### src/rtl/braun_mac.sv
// braun_mac: streaming multiply-accumulate stage around a Braun array
// multiplier. Operand pairs are accepted over a valid/ready handshake,
// each product is registered, DOT_LEN products are summed into one
// dot-product result that is offered on a valid/ready output port.
//
// Ports:
//   clk       in   clock, rising edge
//   rst_n     in   asynchronous active-low reset
//   in_valid  in   operand pair valid
//   in_ready  out  block can accept an operand pair (state==S_ACC)
//   in_a      in   NUM_BITS unsigned multiplicand
//   in_b      in   NUM_BITS unsigned multiplier
//   out_valid out  result valid
//   out_ready in   consumer accepts result
//   out_acc   out  ACC_BITS dot-product result, modulo 2^ACC_BITS
//   out_ovf   out  any addition of this result carried out of ACC_BITS

module braun_mult #(
   parameter int NUM_BITS = 8
) (
   input  logic [NUM_BITS-1:0]   a,
   input  logic [NUM_BITS-1:0]   b,
   output logic [2*NUM_BITS-1:0] prod
);

   logic [NUM_BITS-1:0] s;
   logic [NUM_BITS-1:0] c;
   logic [NUM_BITS-1:0] sh;
   logic [NUM_BITS-1:0] ns;
   logic [NUM_BITS-1:0] nc;
   logic                x;
   logic                cy;

   // Carry-save rows: after row i, s[j] has weight 2^(i+j) and c[j]
   // weight 2^(i+j+1). The last row is resolved by a ripple adder.
   always_comb begin
      s    = '0;
      c    = '0;
      sh   = '0;
      ns   = '0;
      nc   = '0;
      x    = 1'b0;
      cy   = 1'b0;
      prod = '0;
      for (int j = 0; j < NUM_BITS; j++)
         s[j] = a[j] & b[0];
      prod[0] = s[0];
      for (int i = 1; i < NUM_BITS; i++) begin
         sh = s >> 1;
         for (int j = 0; j < NUM_BITS; j++) begin
            x     = a[j] & b[i];
            ns[j] = x ^ sh[j] ^ c[j];
            nc[j] = (x & sh[j]) | (x & c[j]) | (sh[j] & c[j]);
         end
         s       = ns;
         c       = nc;
         prod[i] = s[0];
      end
      sh = s >> 1;
      cy = 1'b0;
      for (int j = 0; j < NUM_BITS; j++) begin
         prod[NUM_BITS+j] = sh[j] ^ c[j] ^ cy;
         cy = (sh[j] & c[j]) | (sh[j] & cy) | (c[j] & cy);
      end
   end

endmodule

module braun_mac #(
   parameter int NUM_BITS = 8,
   parameter int DOT_LEN  = 4,
   parameter int ACC_BITS = 18
) (
   input  logic                clk,
   input  logic                rst_n,
   input  logic                in_valid,
   output logic                in_ready,
   input  logic [NUM_BITS-1:0] in_a,
   input  logic [NUM_BITS-1:0] in_b,
   output logic                out_valid,
   input  logic                out_ready,
   output logic [ACC_BITS-1:0] out_acc,
   output logic                out_ovf
);

   localparam int PW = 2 * NUM_BITS;
   localparam int CW = (DOT_LEN > 1) ? $clog2(DOT_LEN) : 1;
   localparam logic [CW-1:0] LAST = CW'(DOT_LEN - 1);

   typedef enum logic [1:0] {
      S_ACC,
      S_FLUSH,
      S_OUT
   } state_t;

   state_t              state_q;
   state_t              state_d;
   logic [PW-1:0]       prod;
   logic [PW-1:0]       prod_q;
   logic                p_valid;
   logic [CW-1:0]       cnt;
   logic [ACC_BITS-1:0] acc;
   logic                ovf_sticky;
   logic [ACC_BITS:0]   sum;
   logic                accept;
   logic                last;

   braun_mult #(
      .NUM_BITS(NUM_BITS)
   ) u_mult (
      .a    (in_a),
      .b    (in_b),
      .prod (prod)
   );

   // One extra bit catches the carry out of the accumulator width.
   assign sum    = {1'b0, acc}
                 + {{(ACC_BITS + 1 - PW){1'b0}}, prod_q};
   assign accept = in_valid & in_ready;
   assign last   = (cnt == LAST);

   always_ff @(posedge clk or negedge rst_n) begin
      if (!rst_n)
         state_q <= S_ACC;
      else
         state_q <= state_d;
   end

   always_comb begin
      state_d  = state_q;
      in_ready = 1'b0;
      unique case (state_q)
         S_ACC: begin
            in_ready = 1'b1;
            if (in_valid && last)
               state_d = S_FLUSH;
         end
         S_FLUSH: state_d = S_OUT;
         S_OUT: begin
            if (out_ready)
               state_d = S_ACC;
         end
         default: state_d = S_ACC;
      endcase
   end

   always_ff @(posedge clk or negedge rst_n) begin
      if (!rst_n) begin
         prod_q     <= '0;
         p_valid    <= 1'b0;
         cnt        <= '0;
         acc        <= '0;
         ovf_sticky <= 1'b0;
         out_valid  <= 1'b0;
         out_acc    <= '0;
         out_ovf    <= 1'b0;
      end else begin
         p_valid <= accept;
         if (accept) begin
            prod_q <= prod;
            cnt    <= last ? '0 : cnt + CW'(1);
         end
         if (state_q == S_ACC && p_valid) begin
            acc        <= sum[ACC_BITS-1:0];
            ovf_sticky <= ovf_sticky | sum[ACC_BITS];
         end
         // The final product is still in prod_q while flushing.
         if (state_q == S_FLUSH) begin
            out_acc    <= sum[ACC_BITS-1:0];
            out_ovf    <= ovf_sticky | sum[ACC_BITS];
            acc        <= '0;
            ovf_sticky <= 1'b0;
            out_valid  <= 1'b1;
         end
         if (state_q == S_OUT && out_ready)
            out_valid <= 1'b0;
      end
   end

endmodule

### config.mk
export PLATFORM = asap7
export DESIGN_NAME = braun_mac
export DESIGN_NICKNAME = d
export VERILOG_FILES = /design/src/rtl/braun_mac.sv
export SDC_FILE = /design/constraint.sdc
export NUM_CORES = 1
export LEC_CHECK = 0
export ABC_AREA = 1
export BUFFER_PORTS_ARGS = -buffer_cell BUFx2_ASAP7_75t_R
export CORE_MARGIN = 3
export CORE_UTILIZATION = 50
export CORNER = BC
export DETAILED_ROUTE_END_ITERATION = 8
export PLACE_DENSITY = 0.7
export REMOVE_ABC_BUFFERS = 1
export SETUP_SLACK_MARGIN = 40.0
export SLEW_MARGIN = 10
export SYNTH_ARGS = -nofsm -noshare
export SYNTH_HDL_FRONTEND = slang
export SYNTH_HIERARCHICAL = 1
export SYNTH_MINIMUM_KEEP_SIZE = 0
export SYNTH_SLANG_ARGS = --single-unit
### constraint.sdc
# times in ps, capacitances in fF
create_clock -name clk -period 834 [get_ports clk]
set_input_delay 83.4 -clock clk [delete_from_list [all_inputs] [get_ports clk]]
set_output_delay 83.4 -clock clk [all_outputs]
set_load 0.5 [all_outputs]
### asap7_excerpts/config.mk
# From asap7/config.mk (excerpt)
# The design's config.mk overrides what is set with ?=.
export DONT_USE_CELLS          = *x1p*_ASAP7* *xp*_ASAP7*
export DONT_USE_CELLS          += SDF* ICG*
export IO_PLACER_H             ?= M4
export IO_PLACER_V             ?= M5
export MIN_ROUTING_LAYER       ?= M2
export MIN_CLK_ROUTING_LAYER   ?= M4
export MAX_ROUTING_LAYER       ?= M7
### asap7_excerpts/tech.lef
# From asap7/lef/asap7_tech_1x_201209.lef (excerpt)
LAYER M1
  TYPE ROUTING ;
  DIRECTION VERTICAL ;
  PITCH 0.036 ;
  WIDTH 0.018 ;
END M1
LAYER M2
  TYPE ROUTING ;
  DIRECTION HORIZONTAL ;
  WIDTH 0.018 ;
  PITCH 0.045 0.036 ;
END M2
LAYER M3
  TYPE ROUTING ;
  DIRECTION VERTICAL ;
  PITCH 0.036 ;
  WIDTH 0.018 ;
END M3
LAYER M4
  TYPE ROUTING ;
  DIRECTION HORIZONTAL ;
  PITCH 0.048 ;
  WIDTH 0.024 ;
END M4
LAYER M5
  TYPE ROUTING ;
  DIRECTION VERTICAL ;
  PITCH 0.048 ;
  WIDTH 0.024 ;
END M5
LAYER M6
  TYPE ROUTING ;
  DIRECTION HORIZONTAL ;
  PITCH 0.064 ;
  WIDTH 0.032 ;
END M6
LAYER M7
  TYPE ROUTING ;
  DIRECTION VERTICAL ;
  PITCH 0.064 ;
  WIDTH 0.032 ;
  TYPE ROUTING ;
  DIRECTION VERTICAL ;
END M7
# From asap7/lef/asap7sc7p5t_28_R_1x_220121a.lef (excerpt)
SITE asap7sc7p5t
  CLASS CORE ;
  SIZE 0.054 BY 0.270 ;
END asap7sc7p5t
### asap7_excerpts/setRC.tcl
# From asap7/setRC.tcl (excerpt)
# kohm/um and fF/um, for estimates until the routed wires are extracted.
set_layer_rc -layer M2 -resistance 4.62311E-02 -capacitance 1.84542E-01
set_layer_rc -layer M3 -resistance 3.63251E-02 -capacitance 1.53955E-01
set_layer_rc -layer M4 -resistance 2.03083E-02 -capacitance 1.89434E-01
set_layer_rc -layer M5 -resistance 1.93005E-02 -capacitance 1.71593E-01
set_layer_rc -layer M6 -resistance 1.18619E-02 -capacitance 1.76146E-01
set_layer_rc -layer M7 -resistance 1.25311E-02 -capacitance 1.47030E-01
set_wire_rc -signal -resistance 3.23151E-02 -capacitance 1.73323E-01
set_wire_rc -clock -resistance 5.13971E-02 -capacitance 1.44549E-01
### asap7_excerpts/cells.lib
/* Parts of the Liberty data used for synthesis and timing (excerpt, values as in the source). It
   holds, for a selection of cell families, the type with the most instances after synthesis of run
   1. It also covers part of the worst setup path after layout of run 1. Some of that path's arcs
   have their delay table, with only the index points near the path's slews and loads. Where several
   tables fit an arc's edges, the slowest sets its delay; tables that set no delay on this path are
   left out. All files have the units and conditions of the first. Other cells, attributes and
   tables are omitted. */
/* asap7/lib/NLDM/asap7sc7p5t_INVBUF_RVT_FF_nldm_220122.lib.gz */
library (asap7sc7p5t_INVBUF_RVT_FF_nldm_211120) {
  delay_model : table_lookup;
  capacitive_load_unit (1,ff);
  leakage_power_unit : "1pW";
  time_unit : "1ps";
  voltage_unit : "1V";
  input_threshold_pct_fall : 50;
  input_threshold_pct_rise : 50;
  nom_temperature : 0;
  nom_voltage : 0.77;
  output_threshold_pct_fall : 50;
  output_threshold_pct_rise : 50;
  slew_lower_threshold_pct_fall : 10;
  slew_lower_threshold_pct_rise : 10;
  slew_upper_threshold_pct_fall : 90;
  slew_upper_threshold_pct_rise : 90;
  operating_conditions (PVT_0P77V_0C) {
    process : 1;
    temperature : 0;
    voltage : 0.77;
  }
  lu_table_template (delay_template_7x7_x1) {
    variable_1 : input_net_transition;
    variable_2 : total_output_net_capacitance;
  }
  cell (BUFx2_ASAP7_75t_R) {
    area : 0.0729;
    pin (Y) {
      direction : output;
      function : "A";
      timing () {
        related_pin : "A";
        timing_sense : positive_unate;
        timing_type : combinational;
        cell_fall (delay_template_7x7_x1) {
          index_1 ("5, 10");
          index_2 ("5.76, 11.52");
          values ( \
            "19.421, 26.363", \
            "21.0313, 27.9712" \
          );
        }
      }
    }
    pin (A) {
      direction : input;
      capacitance : 0.577042;
    }
  }
  cell (INVx1_ASAP7_75t_R) {
    area : 0.04374;
    leakage_power () {
      value : 32.6162;
    }
    pin (Y) {
      direction : output;
      function : "!A";
      timing () {
        related_pin : "A";
        timing_sense : negative_unate;
        timing_type : combinational;
        cell_fall (delay_template_7x7_x1) {
          index_1 ("20, 40, 80");
          index_2 ("0.72, 1.44, 2.88");
          values ( \
            "7.4414, 10.1602, 14.3589", \
            "9.35102, 13.0167, 18.6943", \
            "11.6061, 16.525, 24.021" \
          );
        }
      }
    }
    pin (A) {
      direction : input;
      capacitance : 0.683716;
    }
  }
}
/* asap7/lib/NLDM/asap7sc7p5t_OA_RVT_FF_nldm_211120.lib.gz */
library (asap7sc7p5t_OA_RVT_FF_nldm_211120) {
  lu_table_template (delay_template_7x7_x1) {
    variable_1 : input_net_transition;
    variable_2 : total_output_net_capacitance;
  }
  cell (OAI21x1_ASAP7_75t_R) {
    area : 0.11664;
    pin (Y) {
      direction : output;
      function : "(!A1 * !A2) + (!B)";
      timing () {
        related_pin : "B";
        timing_sense : negative_unate;
        timing_type : combinational;
        when : "(!A1 * A2)";
        cell_fall (delay_template_7x7_x1) {
          index_1 ("10, 20, 40");
          index_2 ("1.44, 2.88");
          values ( \
            "9.36725, 12.2977", \
            "11.7389, 15.2334", \
            "14.8063, 19.3571" \
          );
        }
      }
    }
    pin (A1) {
      direction : input;
      capacitance : 1.23921;
    }
    pin (A2) {
      direction : input;
      capacitance : 1.07892;
    }
    pin (B) {
      direction : input;
      capacitance : 1.37889;
    }
  }
}
/* asap7/lib/NLDM/asap7sc7p5t_SIMPLE_RVT_FF_nldm_211120.lib.gz */
library (asap7sc7p5t_SIMPLE_RVT_FF_nldm_250407) {
  lu_table_template (delay_template_7x7) {
    variable_1 : input_net_transition;
    variable_2 : total_output_net_capacitance;
  }
  cell (FAx1_ASAP7_75t_R) {
    area : 0.20412;
    cell_leakage_power : 145.43;
    leakage_power () {
      value : 145.43;
    }
    pin (CON) {
      direction : output;
      function : "(!A * !B) + (!A * !CI) + (!B * !CI)";
      timing () {
        related_pin : "B";
        timing_sense : negative_unate;
        timing_type : combinational;
        when : "(A * !CI)";
        cell_fall (delay_template_7x7) {
          index_1 ("40, 80, 160");
          index_2 ("2.88, 5.76");
          values ( \
            "31.4497, 43.2832", \
            "40.0173, 54.7213", \
            "50.9079, 70.1177" \
          );
        }
      }
    }
    pin (SN) {
      direction : output;
      function : "(A * B * !CI) + (A * !B * CI) + (!A * B * CI) + (!A * !B * !CI)";
    }
    pin (A) {
      direction : input;
      capacitance : 2.04328;
    }
    pin (B) {
      direction : input;
      capacitance : 2.24198;
    }
    pin (CI) {
      direction : input;
      capacitance : 1.65129;
    }
  }
  cell (NAND2x1_ASAP7_75t_R) {
    area : 0.08748;
    cell_leakage_power : 73.0228;
    leakage_power () {
      value : 73.0228;
    }
    pin (Y) {
      direction : output;
      function : "(!A) + (!B)";
    }
    pin (A) {
      direction : input;
      capacitance : 1.07898;
    }
    pin (B) {
      direction : input;
      capacitance : 1.08055;
    }
  }
  cell (NAND2x2_ASAP7_75t_R) {
    area : 0.1458;
    pin (Y) {
      direction : output;
      function : "(!A) + (!B)";
      timing () {
        related_pin : "A";
        timing_sense : negative_unate;
        timing_type : combinational;
        cell_rise (delay_template_7x7) {
          index_1 ("10, 20, 40");
          index_2 ("1.44, 2.88");
          values ( \
            "9.34862, 11.3785", \
            "12.2252, 14.6549", \
            "16.3774, 19.5022" \
          );
        }
      }
    }
    pin (A) {
      direction : input;
      capacitance : 2.09909;
    }
    pin (B) {
      direction : input;
      capacitance : 2.22176;
    }
  }
  cell (NOR2x1_ASAP7_75t_R) {
    area : 0.08748;
    cell_leakage_power : 45.8729;
    leakage_power () {
      value : 45.8729;
    }
    pin (Y) {
      direction : output;
      function : "(!A * !B)";
    }
    pin (A) {
      direction : input;
      capacitance : 1.08944;
    }
    pin (B) {
      direction : input;
      capacitance : 1.10419;
    }
  }
  cell (OR2x2_ASAP7_75t_R) {
    area : 0.08748;
    pin (Y) {
      direction : output;
      function : "(A) + (B)";
      timing () {
        related_pin : "B";
        timing_sense : positive_unate;
        timing_type : combinational;
        cell_fall (delay_template_7x7) {
          index_1 ("20, 40, 80, 160");
          index_2 ("1.44, 2.88, 5.76");
          values ( \
            "20.7449, 23.1828, 27.2918", \
            "25.3558, 27.8826, 32.067", \
            "31.7211, 34.3749, 38.662", \
            "40.5492, 43.4688, 47.965" \
          );
        }
      }
    }
    pin (A) {
      direction : input;
      capacitance : 0.574119;
    }
    pin (B) {
      direction : input;
      capacitance : 0.572042;
    }
  }
  cell (XNOR2x1_ASAP7_75t_R) {
    area : 0.17496;
    pin (Y) {
      direction : output;
      function : "(A * B) + (!A * !B)";
      timing () {
        related_pin : "A";
        timing_sense : non_unate;
        timing_type : combinational;
        cell_rise (delay_template_7x7) {
          index_1 ("20, 40, 80");
          index_2 ("0.72, 1.44, 2.88");
          values ( \
            "11.4576, 13.867, 17.9311", \
            "14.8794, 17.9866, 23.2001", \
            "19.8124, 23.746, 30.3995" \
          );
        }
      }
    }
    pin (A) {
      direction : input;
      capacitance : 1.68122;
    }
    pin (B) {
      direction : input;
      capacitance : 1.69924;
    }
  }
}
/* asap7/lib/NLDM/asap7sc7p5t_SEQ_RVT_FF_nldm_220123.lib */
library (asap7sc7p5t_SEQ_RVT_FF_nldm_220123) {
  cell (DFFASRHQNx1_ASAP7_75t_R) {
    area : 0.37908;
    leakage_power () {
      value : 190.671;
    }
    pin (QN) {
      direction : output;
      function : "IQN";
    }
    pin (CLK) {
      direction : input;
      capacitance : 0.503152;
    }
    pin (D) {
      direction : input;
      capacitance : 0.623429;
    }
    pin (RESETN) {
      direction : input;
      capacitance : 0.802909;
    }
    pin (SETN) {
      direction : input;
      capacitance : 1.16446;
    }
    ff (IQN,IQNN) {
      clear : "!SETN";
      clocked_on : "CLK";
      next_state : "!D";
      preset : "!RESETN";
    }
  }
}
* Word level (Yosys, flattened, before mapping) *
Cells that the tools add are included.

word-level totals
  register bits = 60
  input bits = 20
  output and inout port bits = 21
  word-level logic and storage cells = 452

operators by class
  $add $sub $neg = 2
  eq/ne operators = 5
  multiplexer cells = 11
  bitwise gates (word level) = 418
  reduce and logical (&&, ||, !) cells = 7

operators with widths
  kind                                                                    number
  1-bit bitwise AND                                                       217
  1-bit XOR                                                               104
  1-bit bitwise OR                                                        97
  18-bit 2-to-1 mux                                                       2
  18-bit by 16-bit adder with 19-bit output                               1
  2-bit 2-to-1 mux                                                        3
  2-bit case mux with 3 select lines                                      1
  1-bit 2-to-1 mux                                                        5
  2-bit equality test (second input constant)                             2
  2-bit != test (second input constant)                                   2
  2-bit nonzero test                                                      2
  1-bit logical AND                                                       3
  2-bit by 1-bit adder with 2-bit output (second input constant)          1
  2-bit by 1-bit equality test with 1-bit output (second input constant)  1
  2-bit zero test                                                         1
  2-bit AND reduction                                                     1

* Longest topological paths before layout *
Gate-level depths: netlist of run 1.

  word-level depth = 39
  depth in mapped cells = 24
  depth with buffers taken out = 23

* Modules after synthesis *
Netlist of run 1, hierarchy kept.

by module, submodules not included
  module      times used  cells an instance  area each (um^2)
  braun_mac   1           404                56.220
  braun_mult  1           192                22.074

* Least setup slack after synthesis of run 1 *
No wires, ideal clock.

  kind = input port to flip-flop
  start point = input port in_b[1]
  end point = register prod_q[14]
  library setup time = 14.8 ps
  arrival = 676.4 ps
  data required time = 819.2 ps
  path slack = 142.8 ps
  stages on the path = 20
  buffers on the path = 1
  cells stage by stage = BUFx3 NAND2x1 XNOR2x2 FAx1 FAx1 FAx1 FAx1 FAx1 FAx1 OR2x2 FAx1 INVx1 FAx1 FAx1 FAx1 FAx1 XNOR2x1 OAI21x1 NAND2x2 AO21x1

between the ends
  cells in the longest elaborated chain, start to end = 37
  elaborated cells between the ends (all ways) = 321
  those cells by class = 321 x bitwise

ends and longest elaborated chain
  what                                                   RTL line  text
  from (decl)                                            79        input logic [NUM_BITS-1:0] in_b,
  1-bit bitwise AND                                      51        x = a[j] & b[i];
  1-bit XOR / 1-bit bitwise AND (equally long branches)  52, 53
  1-bit bitwise AND                                      53        nc[j] = (x & sh[j]) | (x & c[j]) | (sh[j] & c[j]);
  1-bit bitwise OR (2 in a row)                          53
  1-bit bitwise AND                                      53
  1-bit bitwise OR (2 in a row)                          53
  1-bit bitwise AND                                      53
  1-bit bitwise OR (2 in a row)                          53
  (+16 left out)                                         n/a
  1-bit bitwise AND                                      63        cy = (sh[j] & c[j]) | (sh[j] & cy) | (c[j] & cy);
  1-bit bitwise OR (2 in a row)                          63
  1-bit bitwise AND                                      63
  1-bit bitwise OR (2 in a row)                          63
  1-bit bitwise AND                                      63
  1-bit bitwise OR (2 in a row)                          63
  1-bit XOR (*)                                          62        prod[NUM_BITS+j] = sh[j] ^ c[j] ^ cy;
  via prod[14]                                           98        logic [PW-1:0] prod;
  to (signal assigned)                                   160       prod_q <= prod;
  to (decl)                                              99        logic [PW-1:0] prod_q;

The timed path passes the listed nets; every way through them passes the cells marked *.
A chain may end at the register's enable or synchronous reset.

* Final worst setup path of run 1 *
  start point = input port in_a[7]
  end point = register prod_q[14]

between the ends
  cells in the longest elaborated chain, start to end = 32
  elaborated cells between the ends (all ways) = 219
  those cells by class = 219 x bitwise

ends and longest elaborated chain
  what                                                          RTL line  text
  from (decl)                                                   78        input logic [NUM_BITS-1:0] in_a,
  1-bit bitwise AND                                             46        s[j] = a[j] & b[0];
  1-bit XOR (9 in a row)                                        52        ns[j] = x ^ sh[j] ^ c[j];
  1-bit bitwise AND / 1-bit XOR (equally long branches)         53, 52
  1-bit bitwise OR / 1-bit XOR (equally long branches)          53, 52
  1-bit bitwise OR / 1-bit bitwise AND (equally long branches)  53
  1-bit bitwise AND / 1-bit bitwise OR (equally long branches)  53
  1-bit bitwise OR                                              53
  1-bit bitwise OR / 1-bit bitwise AND (equally long branches)  53, 63
  (+6 left out)                                                 n/a
  1-bit bitwise AND                                             63
  1-bit bitwise OR (2 in a row)                                 63
  1-bit bitwise AND                                             63
  1-bit bitwise OR (2 in a row)                                 63
  1-bit bitwise AND                                             63
  1-bit bitwise OR (2 in a row)                                 63
  1-bit XOR (*)                                                 62
  via prod[14]                                                  98

Marks and branches as above.

* Cells and area after synthesis of run 1, for the excerpt's cell types *
cells by type
  cell              number  total area (um^2)
  INVx1             96      4.199
  NOR2x1            69      6.036
  NAND2x1           62      5.424
  DFFASRHQNx1       60      22.745
  FAx1              46      9.390
  OAI21x1           31      3.616
  BUFx2             19      1.385
  NAND2x2           12      1.750
  OR2x2             10      0.875
  XNOR2x1           2       0.350
  other types (25)  189     22.526
  total             596     78.295

* Cell delays on the worst setup path of the routed design of run 1 *
With extracted wires. A load is pins plus wire; the timer also models wire resistance, so a delay can differ from the table's value at that load.

launch
  kind = input port to flip-flop
  input arrival = 83.4 ps

arcs
  cell     pins       edges         wire delay to the input (ps)  input slew (ps)  load capacitance (fF)  arc delay (ps)
  BUFx2    A to Y     fall to fall  0.1                           0.2              10.02                  22.4
  NAND2x1  A to Y     fall to rise  0.9                           29.8             2.52                   20.5
  XNOR2x2  B to Y     rise to fall  0.1                           24.3             1.80                   28.8
  FAx1     CI to SN   fall to fall  0.1                           9.7              2.32                   47.4
  FAx1     B to SN    fall to fall  0.2                           49.7             2.34                   59.1
  FAx1     B to SN    fall to fall  0.2                           50.4             2.39                   59.8
  FAx1     B to CON   fall to rise  0.3                           51.8             1.79                   33.7
  FAx1     CI to SN   rise to fall  0.1                           42.7             2.57                   60.4
  FAx1     B to CON   fall to rise  0.3                           55.2             2.35                   37.8
  FAx1     CON to SN  rise to fall  0.0                           49.0             1.85                   20.8
  OR2x2    B to Y     fall to fall  0.1                           42.0             2.12                   26.8
  FAx1     A to CON   fall to rise  0.1                           10.8             0.75                   15.8
  INVx1    A to Y     rise to fall  0.0                           30.8             1.75                   12.7
  FAx1     CI to CON  fall to rise  0.1                           16.1             2.19                   24.6
  FAx1     A to CON   rise to fall  0.1                           40.0             2.08                   23.4
  FAx1     A to CON   fall to rise  0.1                           37.0             2.29                   30.0
  FAx1     B to CON   rise to fall  0.1                           47.6             4.71                   40.9
  XNOR2x1  A to Y     fall to rise  0.1                           57.4             1.53                   20.8
  OAI21x1  B to Y     rise to fall  0.1                           26.8             2.12                   14.5
  NAND2x2  A to Y     fall to rise  0.2                           18.1             0.63                   10.4
  AO21x1   A1 to Y    rise to rise  0.0                           10.1             0.70                   13.1

end of the path
  arrival = 710.8 ps
  data required time = 864.6 ps
  path slack = 153.8 ps

==> summary.md, run 1 <==
| Metric | Value |
|---|---|
| Status | completed |
| Critical path class | primary input to flop |
| Overflow after GRT | 0 |
| Via count | 4589 |
| Core area | 152 um2 |
| Final WS setup | 154 ps |
| Crit path max fanout | 8 |
| Non-filler instance count after layout | 775 |
| H-tree depth | 3 |
| M4 Track Usage GR | 0.0167 |
| Register area share after synthesis | 0.291 |
| Worst Skew | 3.27 ps |
| Ant. Diodes | 0 |
| Worst slew pin tran | 208 ps |
| Routed wire per std cell | 1.57 um |
| Fin crit share | 0.816 |
| Worst setup EP type | flop |
| Vias in the first global route | 4525 |
| Worst skew pair latency | 46 ps |
| Largest vdd supply drop | 2.15 mV |
| HPWL Detailed | 1.04 mm |
| Root buf cell | BUFx4 |
| Ys async rst share | 1.00 |
| Busiest grt layer | M2 |
| Initial DRT Pass Iterations | 2 |
| Post-synth top area cell | DFFASRHQNx1 |
| Switch Pwr | 435 uW |
| Critical-path top delay cell | FAx1 |
| Most common cell in the synthesized netlist | INVx1 |
| Critical-path cell list | BUFx2, NAND2x1, XNOR2x2, FAx1, FAx1, FAx1, FAx1, FAx1, FAx1, OR2x2, FAx1, INVx1, FAx1, FAx1, FAx1, FAx1, XNOR2x1, OAI21x1, NAND2x2, AO21x1 |
| Clock power share | 0.098 |
| Internal power | 512 uW |
| Sequential share of power | 0.252 |
| Max Buffers Root-to-Sink | 2 |
| Hold Buf Count CTS | 0 |
| Initial Util | 0.517 |
| Pleak | 0.0483 uW |
| CTS clk-pin slew, worst paths | 14 ps |
| Post-CTS setup buffer count | 0 |
| CTS buffer count | 9 |
| Prevailing post-synth register cell | DFFASRHQNx1 |
| Final hold violation count | 0 |
| Post-synth cell types | 35 |
| Arr. time, crit path | 711 ps |
| Worst Hold Class | primary input to flop |
| Fillers | 851 |
| Largest net degree at the start of global routing | 61 |
| GP Congestion | 0.534 |
| Setup-failing EPs final | 0 |
| GRT Total Usage | 0.0461 |
| Final wirelength | 1.22 mm |
| Max-cap viol count | 0 |
| Slew HR | 0.349 |
| Critical Path Start Type | primary input |
| TritonCTS clock tree | built |
| Initial DRC count | 92 |
| Post-Syn Area | 78.3 um2 |
| Synth Area per Inst | 0.131 um2 |
| Nets | 747 |
| DRC | 0 |
| Yosys reg bits | 60 |
| Die Area | 343 um2 |
| Final setup TNS | 0 ps |
| Worst Path Required | 865 ps |
| Clock Sinks | 60 |
| Mapped Cells | 596 |
| Cells taking the most area after synthesis | DFFASRHQNx1 29%, FAx1 12%, NOR2x1 7.7% |
| I/O Buffers | 40 |
| CTS resizes | 0 |
| Largest stage delay, worst path | 60 ps |
| Pre-CTS setup slack | 101 ps |
| Vert. Die Dim | 18.5 um |
| Pwr dens | 11000 nW/um2 |
| Sw Ratio | 0.460 |
| Vias per cell | 5.92 |
| IO Pins | 41 |
| CP most frequent cell | FAx1 |
| Peak Freq | 1470 MHz |
| Combinational fraction of design power | 0.650 |
| Area Growth Syn to Fin | 9.98% |
| Die width | 18.5 um |
| RSZ-0062 raised after global routing | false |
| Post-route ant nets | 0 |
| Slew Limit Fails | 0 |
| Rows | 45 |
| Global-route wire length before repair | 2.13 mm |
| Post-synth top cells | 96 x INVx1, 69 x NOR2x1, 62 x NAND2x1 |
| M3 GRT Util | 0.0911 |
| R2r setup slk | 599 ps |
| Ratio of cells with drive above 1 in the final layout | 0.247 |
| Final Critical Period | 680 ps |
| GR Util M2 | 0.103 |
| Placed Cells | 760 |
| Synthesis warning total | 33 |
| Top-area cell type share of the netlist area | 0.291 |
critical path, delay by kind of cell:
family / cells / cell delay (ps)
adder cells (fa/ha/maj): 11 / 454
AND/OR/NAND/NOR: 3 / 58
XOR/XNOR: 2 / 50
buffers and inverters: 2 / 35
AO/OA/AOI/OAI: 2 / 28
power groups by stage:
stage               registers (uW)  logic [uW]  clock network (uW)
floorplan                      235         551                   0
global placement               240         615                   0
detailed placement             241         622                   0
CTS                            239         623                94.5
global route                   242         651                97.5
finish                         238         616                92.8
registers in the layout, indices dropped and copies added (netlist names):
name,flops
state_q,2
out_valid,1
ovf_sticky,1
out_ovf,1
acc,18
p_valid,1
prod_q,16
out_acc,18
cnt,2
cells by family after synthesis:
family	synth area share
simple gates	0.244
other cells	0.000559
xor+xnor	0.0987
fa+ha+maj	0.123
buf+inv	0.0875
flops	0.291
compound gates	0.155
per-layer routing:
metal  part of all wire  routed length [um]
M2                 0.40                 483
M7                    0                   0
M4                0.076                  93
M5                0.025                  30
M6                    0                   0
M3                 0.50                 612
metrics by stage:
step	power [uW]	hold slack [ps]	utilization	area, um2
2_1_floorplan	785	41.5	-	78.5
3_3_place_gp	855	43.5	0.555	84.2
3_5_place_dp	863	44.4	0.555	84.2
4_1_cts	956	40.8	0.568	86.1
5_1_grt	990	41.0	0.568	86.1
6_report	947	43.9	0.568	86.1
layout make-up:
class,instances,area (um2),share of cell area
clock buffers,15,1.92,0.0224
inverters,100,4.45,0.0516
multi-input cells,408,48.7,0.565
flip-flops and latches,60,22.7,0.264
well taps,90,2.62,0.0305
tie cells,60,2.62,0.0305
repair buffers,42,3.09,0.0359
worst paths after layout:
check,from,to,depth (start not counted)
worst max-delay path,in_a[7],prod_q[14],20
worst min register to register,cnt[1],state_q[0],1
worst max register to register,acc[1],out_acc[10],10
max in group asynchronous,rst_n,prod_q[12],1
worst min-delay path,out_ready,state_q[1],2
min in group asynchronous,rst_n,out_valid,1
cell usage in the layout (no fill, tap or decap), types with 3 or more instances in the layout:
cell         count
NAND2x1         62
BUFx2           41
XOR2x2          20
OAI21x1         31
AO21x1          32
XNOR2x2         14
OAI22x1          8
FAx1            46
NOR2x2           8
INVx1           96
XOR2x1          11
AO32x1           4
AOI21x1         28
BUFx8            4
NOR2x1          69
AND2x2          35
AND3x1           4
DFFASRHQNx1     60
INVx2            3
NAND2x2         12
OR2x2           10
TIEHIx1         60
BUFx4            9
(Power assumes the default switching activity.)
==> run 2, diff against run 1 <==
==> constraint.sdc (replaced) <==
# times in ps, capacitances in fF
create_clock -name clk -period 690 [get_ports clk]
set_input_delay 69 -clock clk [delete_from_list [all_inputs] [get_ports clk]]
set_output_delay 69 -clock clk [all_outputs]
set_load 0.5 [all_outputs]
==> run 2 against run 1 <==
  * Count of clock-buffer cells in the layout is 2 lower
  * Sequential share of layout area is 0.73 points lower
  * Largest cell class unchanged
  * Via count is 1.8% higher
  * Largest power group unchanged
  * Final area is 2.9% higher
==> summary.md, run 2 (same netlist as run 1, synthesis figures left out) <==
| Metric | Value |
|---|---|
| Status | completed |
| Final WS setup | 51.5 ps (-102 ps) |
| Arr. time, crit path | 670 ps (-41 ps) |
| IO Pins | 41 (unchanged) |
| Final wirelength | 1.27 mm (+4.0%) |
| Largest regs | acc (18), out_acc (18), prod_q (16) |
| Hold Buf Count CTS | 0 (unchanged) |
| Initial Util | 0.517 (unchanged) |
| Initial DRT Pass Iterations | 4 (+2) |
| Buf/Inv on CP | 2 (unchanged) |
| Ratio of cells with drive above 1 in the final layout | 0.269 (+0.0225) |
| Root buf cell | BUFx4 |
| RSZ-0062 raised after global routing | true |
| Largest stage delay, worst path | 63 ps (+3 ps) |
| Pleak | 0.0508 uW (+5.2%) |
| Most common cell after layout, fill and taps aside | INVx1 |
| H-tree depth | 3 (unchanged) |
| Final hold violation count | 0 (unchanged) |
| Worst Path Required | 722 ps (-143 ps) |
| HPWL Detailed | 1.05 mm (+0.86%) |
| GRT Total Usage | 0.0467 (+0.000546) |
| Setup-failing EPs final | 0 (unchanged) |
| DRC | 0 (unchanged) |
| Vias in the first global route | 4502 (-0.51%) |
| Worst slew pin tran | 235 ps (+26.7 ps) |
| Clock power share | 0.098 (about the same) |
| Overflow after GRT | 0 (unchanged) |
| Critical-path top delay cell | FAx1 |
| Initial DRC count | 137 (+49%) |
| Worst Hold Class | primary input to flop |
| Max-cap viol count | 0 (unchanged) |
| Vert. Die Dim | 18.5 um (unchanged) |
| Nets | 764 (+2.3%) |
| Fillers | 799 (-6.1%) |
| Combinational fraction of design power | 0.654 (+0.004) |
| Worst skew pair latency | 46 ps (about the same) |
| Peak Freq | 1570 MHz |
| Core area | 152 um2 (unchanged) |
| Rows | 45 (unchanged) |
| Switch Pwr | 532 uW (+22%) |
| Slew HR | 0.265 (-0.0834) |
| Pwr dens | 13100 nW/um2 (+19%) |
| GP Congestion | 0.533 (-0.34%) |
| Worst Skew | 3.09 ps (-0.181 ps) |
| Slew Limit Fails | 0 (unchanged) |
| Routed wire per std cell | 1.60 um (+1.8%) |
| Commonest non-fill, non-tap cells in the layout | 96 x INVx1, 69 x NOR2x1, 60 x NAND2x1, 60 x DFFASRHQNx1, 60 x TIEHIx1 |
| Global-route wire length before repair | 2.14 mm (+0.42%) |
| CTS buffer count | 9 (unchanged) |
| Crit path max fanout | 6 (-2) |
| Ant. Diodes | 0 (unchanged) |
| Sw Ratio | 0.459 (-0.000474) |
| I/O Buffers | 40 (unchanged) |
| Sequential share of power | 0.249 (-0.003) |
| Clock Sinks | 60 (unchanged) |
| Fin crit share | 0.925 |
| TritonCTS clock tree | built |
| CP most frequent cell | FAx1 |
| Internal power | 627 uW (+22%) |
| Largest net degree at the start of global routing | 61 (unchanged) |
| Via count | 4670 (+1.8%) |
| Die width | 18.5 um (unchanged) |
| CP top delay family | adder cells |
| Max Buffers Root-to-Sink | 2 (unchanged) |
| Pre-CTS setup slack | -40.3 ps (-141 ps) |
| CTS clk-pin slew, worst paths | 15 ps (about the same) |
| Critical Path Start Type | primary input |
| Critical path class | primary input to flop |
| Die Area | 343 um2 (unchanged) |
| Fin area | 88.6 um2 (+2.9%) |
| Critical-path cell list | BUFx12f, NAND2x2, XNOR2x2, FAx1, FAx1, FAx1, FAx1, FAx1, FAx1, OR2x2, FAx1, INVx1, FAx1, FAx1, FAx1, FAx1, XOR2x2, OAI21x1, NAND2x2, AO21x1 |
| Worst setup EP type | flop |
| Final Critical Period | 638 ps |
| Post-route ant nets | 0 (unchanged) |
| Vias per cell | 5.90 (-0.42%) |
| Area Growth Syn to Fin | 13.1% |
| Placed cell areas | 84.0 um2 (-0.21%) |
| Largest vdd supply drop | 2.82 mV (+31%) |
-- run 2: cell count changes in the layout (fill, tap and decap cells not counted), sizes merged --
cell and change:
BUF +15, INV +2
-- run 2: worst reg2reg max path, stage delays in order (launching register included) --
cell,delay [ps]
DFFASRHQNx1,50
INVx1,19
NOR2x1,84
INVx1,90
NOR2x1,22
AO21x2,21
-- run 2: power groups by stage --
stage | sequential (uW) | clock [uW] | combinational (uW)
floorplan | 284 | 0 | 666
global placement | 290 | 0 | 746
detailed placement | 291 | 0 | 754
CTS | 289 | 115 | 756
global route | 293 | 119 | 799
finish | 288 | 113 | 757
-- run 2: per-stage QoR --
step            util  hold slack [ps]  setup TNS [ps]  cells  power, uW
3_5_place_dp   0.554             43.7           -52.6    758       1050
4_1_cts        0.567             27.3               0    774       1160
6_report       0.584             28.6               0    792       1160
5_1_grt        0.584             25.7               0    792       1210
2_1_floorplan      -             41.5               0    628        949
3_3_place_gp   0.554             42.3           -21.4    758       1040
-- run 2: cell type report --
class / count / area [um2] / area share
clock inverter: 2 / 0.175 / 0.00198
inverter: 100 / 4.45 / 0.0502
tie: 60 / 2.62 / 0.0296
timing repair buffer: 59 / 5.35 / 0.0604
multi-input combinational: 408 / 48.9 / 0.552
tap: 90 / 2.62 / 0.0296
clock buffer: 13 / 1.74 / 0.0196
sequential: 60 / 22.7 / 0.257
-- run 2: what timing repair did --
item                       CTS  global route
setup buffers                1            18
setup endpoints to repair    2             2
resized for setup            0            22
pin swaps                    8            21
-- run 2: layer usage --
metal / global-route usage / up-vias / wire length, um
M1: - / 1833 / -
M2: 0.104 / 2633 / 501
M3: 0.0924 / 175 / 636
M4: 0.0166 / 29 / 99
M5: 0.0134 / 0 / 31
M6: 0 / 0 / 0
M7: 0 / - / 0
-- run 2: path summary, 6_finish.rpt --
path / startpoint / end / slack [ps] / cells past startpoint
min: out_ready / state_q[1] / 29 / 2
max in group asynchronous: rst_n / out_acc[11] / 588 / 1
max reg2reg: state_q[1] / out_acc[10] / 398 / 5
max: in_b[0] / prod_q[14] / 52 / 20
min reg2reg: cnt[1] / state_q[0] / 44 / 1
min in group asynchronous: rst_n / out_valid / 59 / 1
